### src/rtl/dmem_arbiter.sv
// Data-memory arbiter: shares one single-ported data memory between the
// pipeline M-stage (core) and an external host port. The core normally has
// priority; a starvation counter forces a one-cycle host grant when the host
// has waited too long. Illegal addresses are filtered before reaching memory.
module dmem_arbiter #(
   parameter int XLEN       = 32,
   parameter int DEPTH      = 2000,
   parameter int AW         = 11,
   parameter int STARVE_MAX = 4
) (
   input  logic            clk_i,
   input  logic            rst_i,
   input  logic            core_req_i,
   input  logic            core_we_i,
   input  logic [XLEN-1:0] core_addr_i,
   input  logic [XLEN-1:0] core_wdata_i,
   output logic            core_stall_o,
   output logic            core_rvalid_o,
   output logic [XLEN-1:0] core_rdata_o,
   input  logic            host_req_i,
   input  logic            host_we_i,
   input  logic [XLEN-1:0] host_addr_i,
   input  logic [XLEN-1:0] host_wdata_i,
   output logic            host_gnt_o,
   output logic            host_err_o,
   output logic            host_rvalid_o,
   output logic [XLEN-1:0] host_rdata_o,
   output logic            mem_en_o,
   output logic            mem_we_o,
   output logic [AW-1:0]   mem_addr_o,
   output logic [XLEN-1:0] mem_wdata_o,
   input  logic [XLEN-1:0] mem_rdata_i
);

   localparam int              CW         = (STARVE_MAX > 0) ? $clog2(STARVE_MAX + 1) : 1;
   localparam logic [CW-1:0]   STARVE_LIM = CW'(STARVE_MAX);
   localparam logic [XLEN-1:0] DEPTH_W    = XLEN'(DEPTH);

   typedef enum logic [0:0] {
      CORE_PRI   = 1'b0,
      HOST_FORCE = 1'b1
   } state_t;

   // A byte address is usable only if word aligned and inside the memory.
   function automatic logic addr_legal(input logic [XLEN-1:0] byte_addr);
      logic [XLEN-1:0] word_addr;
      word_addr = {2'b00, byte_addr[XLEN-1:2]};
      return (byte_addr[1:0] == 2'b00) && (word_addr < DEPTH_W);
   endfunction

   state_t        state_r;
   state_t        state_nxt_s;
   logic [CW-1:0] cnt_r;
   logic [CW-1:0] cnt_nxt_s;
   logic          host_win_s;
   logic          core_win_s;
   logic          core_ok_s;
   logic          host_ok_s;
   logic          core_rd_pend_r;
   logic          core_rd_ok_r;
   logic          host_rd_pend_r;

   assign core_ok_s = addr_legal(core_addr_i);
   assign host_ok_s = addr_legal(host_addr_i);

   // Pick the winner of this cycle's memory slot.
   always_comb begin
      host_win_s = 1'b0;
      core_win_s = 1'b0;
      if (host_req_i && ((state_r == HOST_FORCE) || !core_req_i)) begin
         host_win_s = 1'b1;
      end else if (core_req_i) begin
         core_win_s = 1'b1;
      end else begin
         host_win_s = 1'b0;
         core_win_s = 1'b0;
      end
   end

   // An illegal winner still consumes the slot, but never touches memory.
   assign host_gnt_o   = host_win_s & host_ok_s;
   assign host_err_o   = host_win_s & ~host_ok_s;
   assign core_stall_o = core_req_i & ~core_win_s;

   // Drive the memory port from the winning legal requester.
   always_comb begin
      mem_en_o    = 1'b0;
      mem_we_o    = 1'b0;
      mem_addr_o  = {AW{1'b0}};
      mem_wdata_o = {XLEN{1'b0}};
      if (host_win_s && host_ok_s) begin
         mem_en_o    = 1'b1;
         mem_we_o    = host_we_i;
         mem_addr_o  = host_addr_i[AW+1:2];
         mem_wdata_o = host_wdata_i;
      end else if (core_win_s && core_ok_s) begin
         mem_en_o    = 1'b1;
         mem_we_o    = core_we_i;
         mem_addr_o  = core_addr_i[AW+1:2];
         mem_wdata_o = core_wdata_i;
      end else begin
         mem_en_o    = 1'b0;
      end
   end

   // Starvation counter: counts unserved host cycles, clears once served or withdrawn.
   always_comb begin
      cnt_nxt_s = cnt_r;
      if (host_win_s) begin
         cnt_nxt_s = {CW{1'b0}};
      end else if (host_req_i) begin
         if (cnt_r == STARVE_LIM) begin
            cnt_nxt_s = cnt_r;
         end else begin
            cnt_nxt_s = cnt_r + CW'(1);
         end
      end else begin
         cnt_nxt_s = {CW{1'b0}};
      end
   end

   // Next-state logic: a saturated counter buys the host one forced slot.
   always_comb begin
      state_nxt_s = state_r;
      case (state_r)
         CORE_PRI: begin
            if ((cnt_r == STARVE_LIM) && host_req_i && !host_win_s) begin
               state_nxt_s = HOST_FORCE;
            end else begin
               state_nxt_s = CORE_PRI;
            end
         end
         HOST_FORCE: begin
            state_nxt_s = CORE_PRI;
         end
         default: begin
            state_nxt_s = CORE_PRI;
         end
      endcase
   end

   // State, counter and read-return flags; reset drops any read in flight.
   always_ff @(posedge clk_i) begin
      if (rst_i) begin
         state_r        <= CORE_PRI;
         cnt_r          <= {CW{1'b0}};
         core_rd_pend_r <= 1'b0;
         core_rd_ok_r   <= 1'b0;
         host_rd_pend_r <= 1'b0;
      end else begin
         state_r        <= state_nxt_s;
         cnt_r          <= cnt_nxt_s;
         core_rd_pend_r <= core_win_s & ~core_we_i;
         core_rd_ok_r   <= core_win_s & ~core_we_i & core_ok_s;
         host_rd_pend_r <= host_win_s & ~host_we_i & host_ok_s;
      end
   end

   assign core_rvalid_o = core_rd_pend_r;
   assign host_rvalid_o = host_rd_pend_r;

   // Return read data to its owner; illegal core reads return zero.
   always_comb begin
      core_rdata_o = {XLEN{1'b0}};
      host_rdata_o = {XLEN{1'b0}};
      if (core_rd_ok_r) begin
         core_rdata_o = mem_rdata_i;
      end else begin
         core_rdata_o = {XLEN{1'b0}};
      end
      if (host_rd_pend_r) begin
         host_rdata_o = mem_rdata_i;
      end else begin
         host_rdata_o = {XLEN{1'b0}};
      end
   end

endmodule

### config.mk
export PLATFORM = asap7
export DESIGN_NAME = dmem_arbiter
export DESIGN_NICKNAME = d
export VERILOG_FILES = /design/src/rtl/dmem_arbiter.sv
export SDC_FILE = /design/constraint.sdc
export NUM_CORES = 1
export LEC_CHECK = 0
export BUFFER_PORTS_ARGS = -buffer_cell BUFx2_ASAP7_75t_R
export CORE_MARGIN = 0.5
export CORE_UTILIZATION = 26
export CORNER = BC
export DETAILED_ROUTE_END_ITERATION = 12
export GPL_TIMING_DRIVEN = 0
export PLACE_DENSITY = 0.77
export SETUP_SLACK_MARGIN = 50.0
export SYNTH_ARGS = -nofsm -noshare
export SYNTH_HDL_FRONTEND = slang
export SYNTH_SLANG_ARGS = --single-unit
### constraint.sdc
# times in ps, capacitances in fF
create_clock -name clk_i -period 180 [get_ports clk_i]
set_input_delay 27 -clock clk_i [delete_from_list [all_inputs] [get_ports clk_i]]
set_output_delay 27 -clock clk_i [all_outputs]
set_load 2 [all_outputs]
Yosys cells after proc, flatten, opt, wreduce, memory -nomap -nowiden

Index checks and enable logic that the tools add are counted.
W data, S select, Z words.

Bits in registers: 7

Add/subtract/negate cells: 1
Order comparisons: 2
Equal/unequal tests: 1
Multiplexer cells: 15
Bitwise gates (word level): 13
Reduce and logical (&&, ||, !) cells: 13

Operators by type and width:

| kind                   | count |
|---|---|
| $mux W32               | 4 |
| $lt A30 B11 Y1 const B | 2 |
| $mux W11               | 2 |
| $mux W1                | 8 |
| $and A1 B1 Y1          | 7 |
| $logic_and A1 B1 Y1    | 7 |
| $not A1 Y1             | 6 |
| $logic_not A2 Y1       | 2 |
| $add A3 B1 Y3 const B  | 1 |
| $eq A3 B3 Y1 const B   | 1 |
| $reduce_or A3 Y1       | 1 |
| $logic_not A1 Y1       | 2 |
| $pmux W1 S2            | 1 |
| $logic_or A1 B1 Y1     | 1 |

Logic depth before layout (Yosys ltp)

Depth in word-level cells: 8
Depth in mapped cells: 6
Gate-level depth less buffers: 4

Least setup slack after synthesis

OpenSTA, ideal clock, no wires.

Path type: input -> output
From: in core_addr_i[1]
To: out mem_addr_o[2]
Arrival: 163.9 ps
Data required time: 153.0 ps
Path slack: -10.9 ps
Stages on the path: 5
Path through: OR4x1 OR5x1 AOI211x1 BUFx3 AO32x1

Word-level cells in the longest chain between the ends: 5

RTL lines:

| what                | line | text |
|---|---|---|
| from (decl)         | 15   | `input logic [XLEN-1:0] core_addr_i,` |
| $logic_not A2 Y1    | 48   | `return (byte_addr[1:0] == 2'b00) && (word_addr < DEPTH_W);` |
| $logic_and A1 B1 Y1 | 48   |  |
| $logic_and A1 B1 Y1 | 96   | `end else if (core_win_s && core_ok_s) begin` |
| $mux W11            | 96   |  |
| $mux W11            | 91   | `if (host_win_s && host_ok_s) begin` |
| to (decl)           | 30   | `output logic [AW-1:0] mem_addr_o,` |

No other way between the ends.

Worst setup path after layout

From: in core_addr_i[1]
To: out mem_wdata_o[20]

Word-level cells in the longest chain between the ends: 5

RTL lines:

| what                | line | text |
|---|---|---|
| $logic_not A2 Y1    | 48   |  |
| $logic_and A1 B1 Y1 | 48   |  |
| $logic_and A1 B1 Y1 | 96   |  |
| $mux W32            | 96   |  |
| $mux W32            | 91   |  |
| to (decl)           | 31   | `output logic [XLEN-1:0] mem_wdata_o,` |

No other way between the ends.

==> flow_metrics.env <==
export IMPL_status="finished with violations"
export IMPL_violations="negative setup slack"
export IMPL_yosys_top_cells_count="AND2x2, AO32x1, BUFx2"
export IMPL_ios=280
export IMPL_clk_latency_ps=27
export IMPL_drc=0
export IMPL_synth_area_um2=18.7
export IMPL_maxSlewViolCount=0
export IMPL_rsz0062_at_grt="yes"
export IMPL_max_slew_margin_pct=88.0
export IMPL_hold_buffers=0
export IMPL_syn_inst=183
export IMPL_yosysMostFrequentCell="AND2x2"
export IMPL_cap_violations=0
export IMPL_post_route_util_pct=79.7
export IMPL_cts_clk_slew_worst_paths_ps=11
export IMPL_cts_htree_levels=1
export IMPL_fillCellCount=312
export IMPL_grt_pass1_vias=3609
export IMPL_cts_buffer_depth=2
export IMPL_dieArea_um2=90.0
export IMPL_core_area_um2=70.5
export IMPL_viasPerCell=6.63
export IMPL_gp_congestion=0.654
export IMPL_totalWireLength_um=1270
export IMPL_wl_per_cell_um=2.28
export IMPL_yosys_most_used_dff="DFFHQNx1"
export IMPL_dieWidth_um=9.49
export IMPL_critPathSlowestCell="OR5x1"
export IMPL_dr_wl_m3_um=568
export IMPL_wl_m2_um=397
export IMPL_finalWorstSetupSlack_ps=-29.7
export IMPL_grt_pass1_wl_um=1730
export IMPL_criticalPathCategory="primary input to output port"
export IMPL_tritoncts="built"
export IMPL_setup_tns_final_ps=-1207
export IMPL_diodes=0
export IMPL_syn_area_per_cell_um2=0.102
export IMPL_setup_viol=46
export IMPL_num_rows=31
export IMPL_arrival_ps=183
export IMPL_yosysTopAreaCellShare_pct=30.8
export IMPL_synth_area_leaders="AND2x2, AO32x1, DFFHQNx1"
export IMPL_place_hpwl_um=828
export IMPL_peakVddDrop_uv=1600
export IMPL_clockRootBuffer="BUFx2"
export IMPL_fin_crit_ps=210
export IMPL_vias=3684
export IMPL_postRouteAntennaNets=0
export IMPL_leakagePower_nw=53.2
export IMPL_clock_sinks=7
export IMPL_synth_area_leader_cell="AND2x2"
export IMPL_power_density_mw_per_mm2=3960
export IMPL_die_h_um=9.49
export IMPL_ys_seq_elements=7
export IMPL_areaGrowthSynthToFinish_pct=200
export IMPL_layout_drive_gt1_share_pct=82.0
export IMPL_worst_path_buf_inv=4
export IMPL_r2r_slack_ps=36
export IMPL_yosysWarningCount=1
export IMPL_dr_pass1_iters=4
export IMPL_gr_usage_all_layers_pct=15.3
export IMPL_overflow=0
export IMPL_path_max_fanout=10
export IMPL_min_path_type="primary input to flop"
export IMPL_grt_max_degree=11
export IMPL_nets=661
export IMPL_fmax_mhz=4770
export IMPL_async_reset_ff_share_pct=0
export IMPL_drt_iter0_drc=75
export IMPL_numPortBuffers=279
export IMPL_ys_types=22
export IMPL_hold_viol=0
export IMPL_wl_m4_um=200
export IMPL_cp_top_family="buffers and inverters"
export IMPL_numCtsBuffers=3
export IMPL_worstPathRequired_ps=153
export IMPL_cp_end_kind="output port"
export IMPL_initial_core_util_pct=26.6
export IMPL_clock_skew_ps=1.13
export IMPL_crit_chain="BUFx6f, OR4x1, OR5x1, AOI211x1, BUFx3, BUFx6f, AO32x1, BUFx3"
export IMPL_max_stage_delay_ps=30
export IMPL_tightest_slew_ps=38.5
export IMPL_ys_seq_area_share_pct=10.9
export IMPL_start_kind="primary input"
export IMPL_fin_crit_sh_pct=117
export IMPL_syn_nets=349
==> path summary, 6_finish.rpt <==
kind                  startpoint         endpoint  cells past startpoint
hold / removal         host_we_i    host_rvalid_o                      3
setup reg to reg         state_r    host_rvalid_o                      5
setup / recovery  core_addr_i[1]  mem_wdata_o[20]                      8
hold reg to reg         cnt_r[2]          state_r                      2
==> logic make-up (layout without fill, tap and decap cells) <==
| logic type | count (synthesis) | in the layout | share of synthesized area (%) |
|---|---|---|---|
| xor gates and xnor gates | 1 | 1 | 0.856 |
| AOI/OAI and AO/OA | 52 | 52 | 32.2 |
| and+or+nand+nor | 96 | 96 | 46.5 |
| buffers and inverters | 27 | 338 | 9.57 |
| DFF | 7 | 7 | 10.9 |
==> repair_timing <==
action                                  4_1_cts  5_1_grt
setup buffers                                 9        5
endpoints found under the setup margin      115      115
resized for setup                           371       27
hold endpoints to repair                      0        0
cloned                                       14        0
pin swaps                                    62       23
==> per-stage QoR <==
stage / hold slack, ps / setup slack, ps / instances / cell area (um2) / power (mW)
floorplan: 26.5 / -4.90 / 183 / 18.9 / 0.0731
global placement: 42.9 / -44.8 / 524 / 41.0 / 0.160
detailed placement: 43.3 / -45.4 / 524 / 41.0 / 0.161
CTS: 13.6 / -27.0 / 551 / 54.3 / 0.219
global route: 13.0 / -32.9 / 556 / 56.2 / 0.229
finish: 13.7 / -29.7 / 556 / 56.2 / 0.223
==> metal layers <==
metal	up-vias	part of all wire, %	global-route usage [%]
M6	0	0	0
M3	444	45	30.3
M1	1325	-	-
M2	1775	31	30.3
M5	0	8.1	7.52
M7	-	0	0
M4	140	16	6.54
==> tightest hold or removal path: cells and delay by family <==
kind / cells / cell delay (ps)
buffers and inverters: 2 / 15
and+or+nand+nor: 1 / 10
==> final cells by class <==
cell class / instances / area, um2 / area share, %
buffer: 19 / 3.12 / 5.55
clock buffer: 4 / 0.292 / 0.519
inverter: 8 / 0.394 / 0.701
multi-input combinational: 149 / 18.9 / 33.6
sequential: 7 / 2.04 / 3.63
tap: 62 / 1.81 / 3.22
timing repair buffer: 306 / 29.6 / 52.7
timing repair inverter: 1 / 0.0583 / 0.104
==> power breakdown <==
| group | internal (mW) | switching (mW) |
|---|---|---|
| registers | 0.0597 | 0.000820 |
| clock network | 0.0293 | 0.0217 |
| logic | 0.0711 | 0.0401 |
| total | 0.160 | 0.0626 |
==> placed cells by master (no fill, tap or decap) <==
cell,instances
OA211x2,1
AO21x1,1
NAND2x1,1
AND3x4,1
BUFx12f,6
XOR2x2,1
OAI21x1,1
OR5x1,1
NOR2x1,5
AOI211x1,1
AND5x2,1
AO32x1,44
BUFx6f,96
OA21x2,2
OR4x1,7
AND2x2,3
BUFx2,168
BUFx3,58
AND4x1,5
AND3x1,4
AND2x4,63
INVx1,6
BUFx4f,1
NOR3x1,1
INVx2,2
AO21x2,1
OR3x1,4
AOI21x1,1
INVx3,1
DFFHQNx1,7
==> state kept, by name, summed over array words and instances (netlist names) <==
name and cells:
state_r 1, host_rvalid_o 1, core_rd_ok_r 1, cnt_r 3, core_rvalid_o 1
Note: power is estimated with default switching activity, not from simulation.
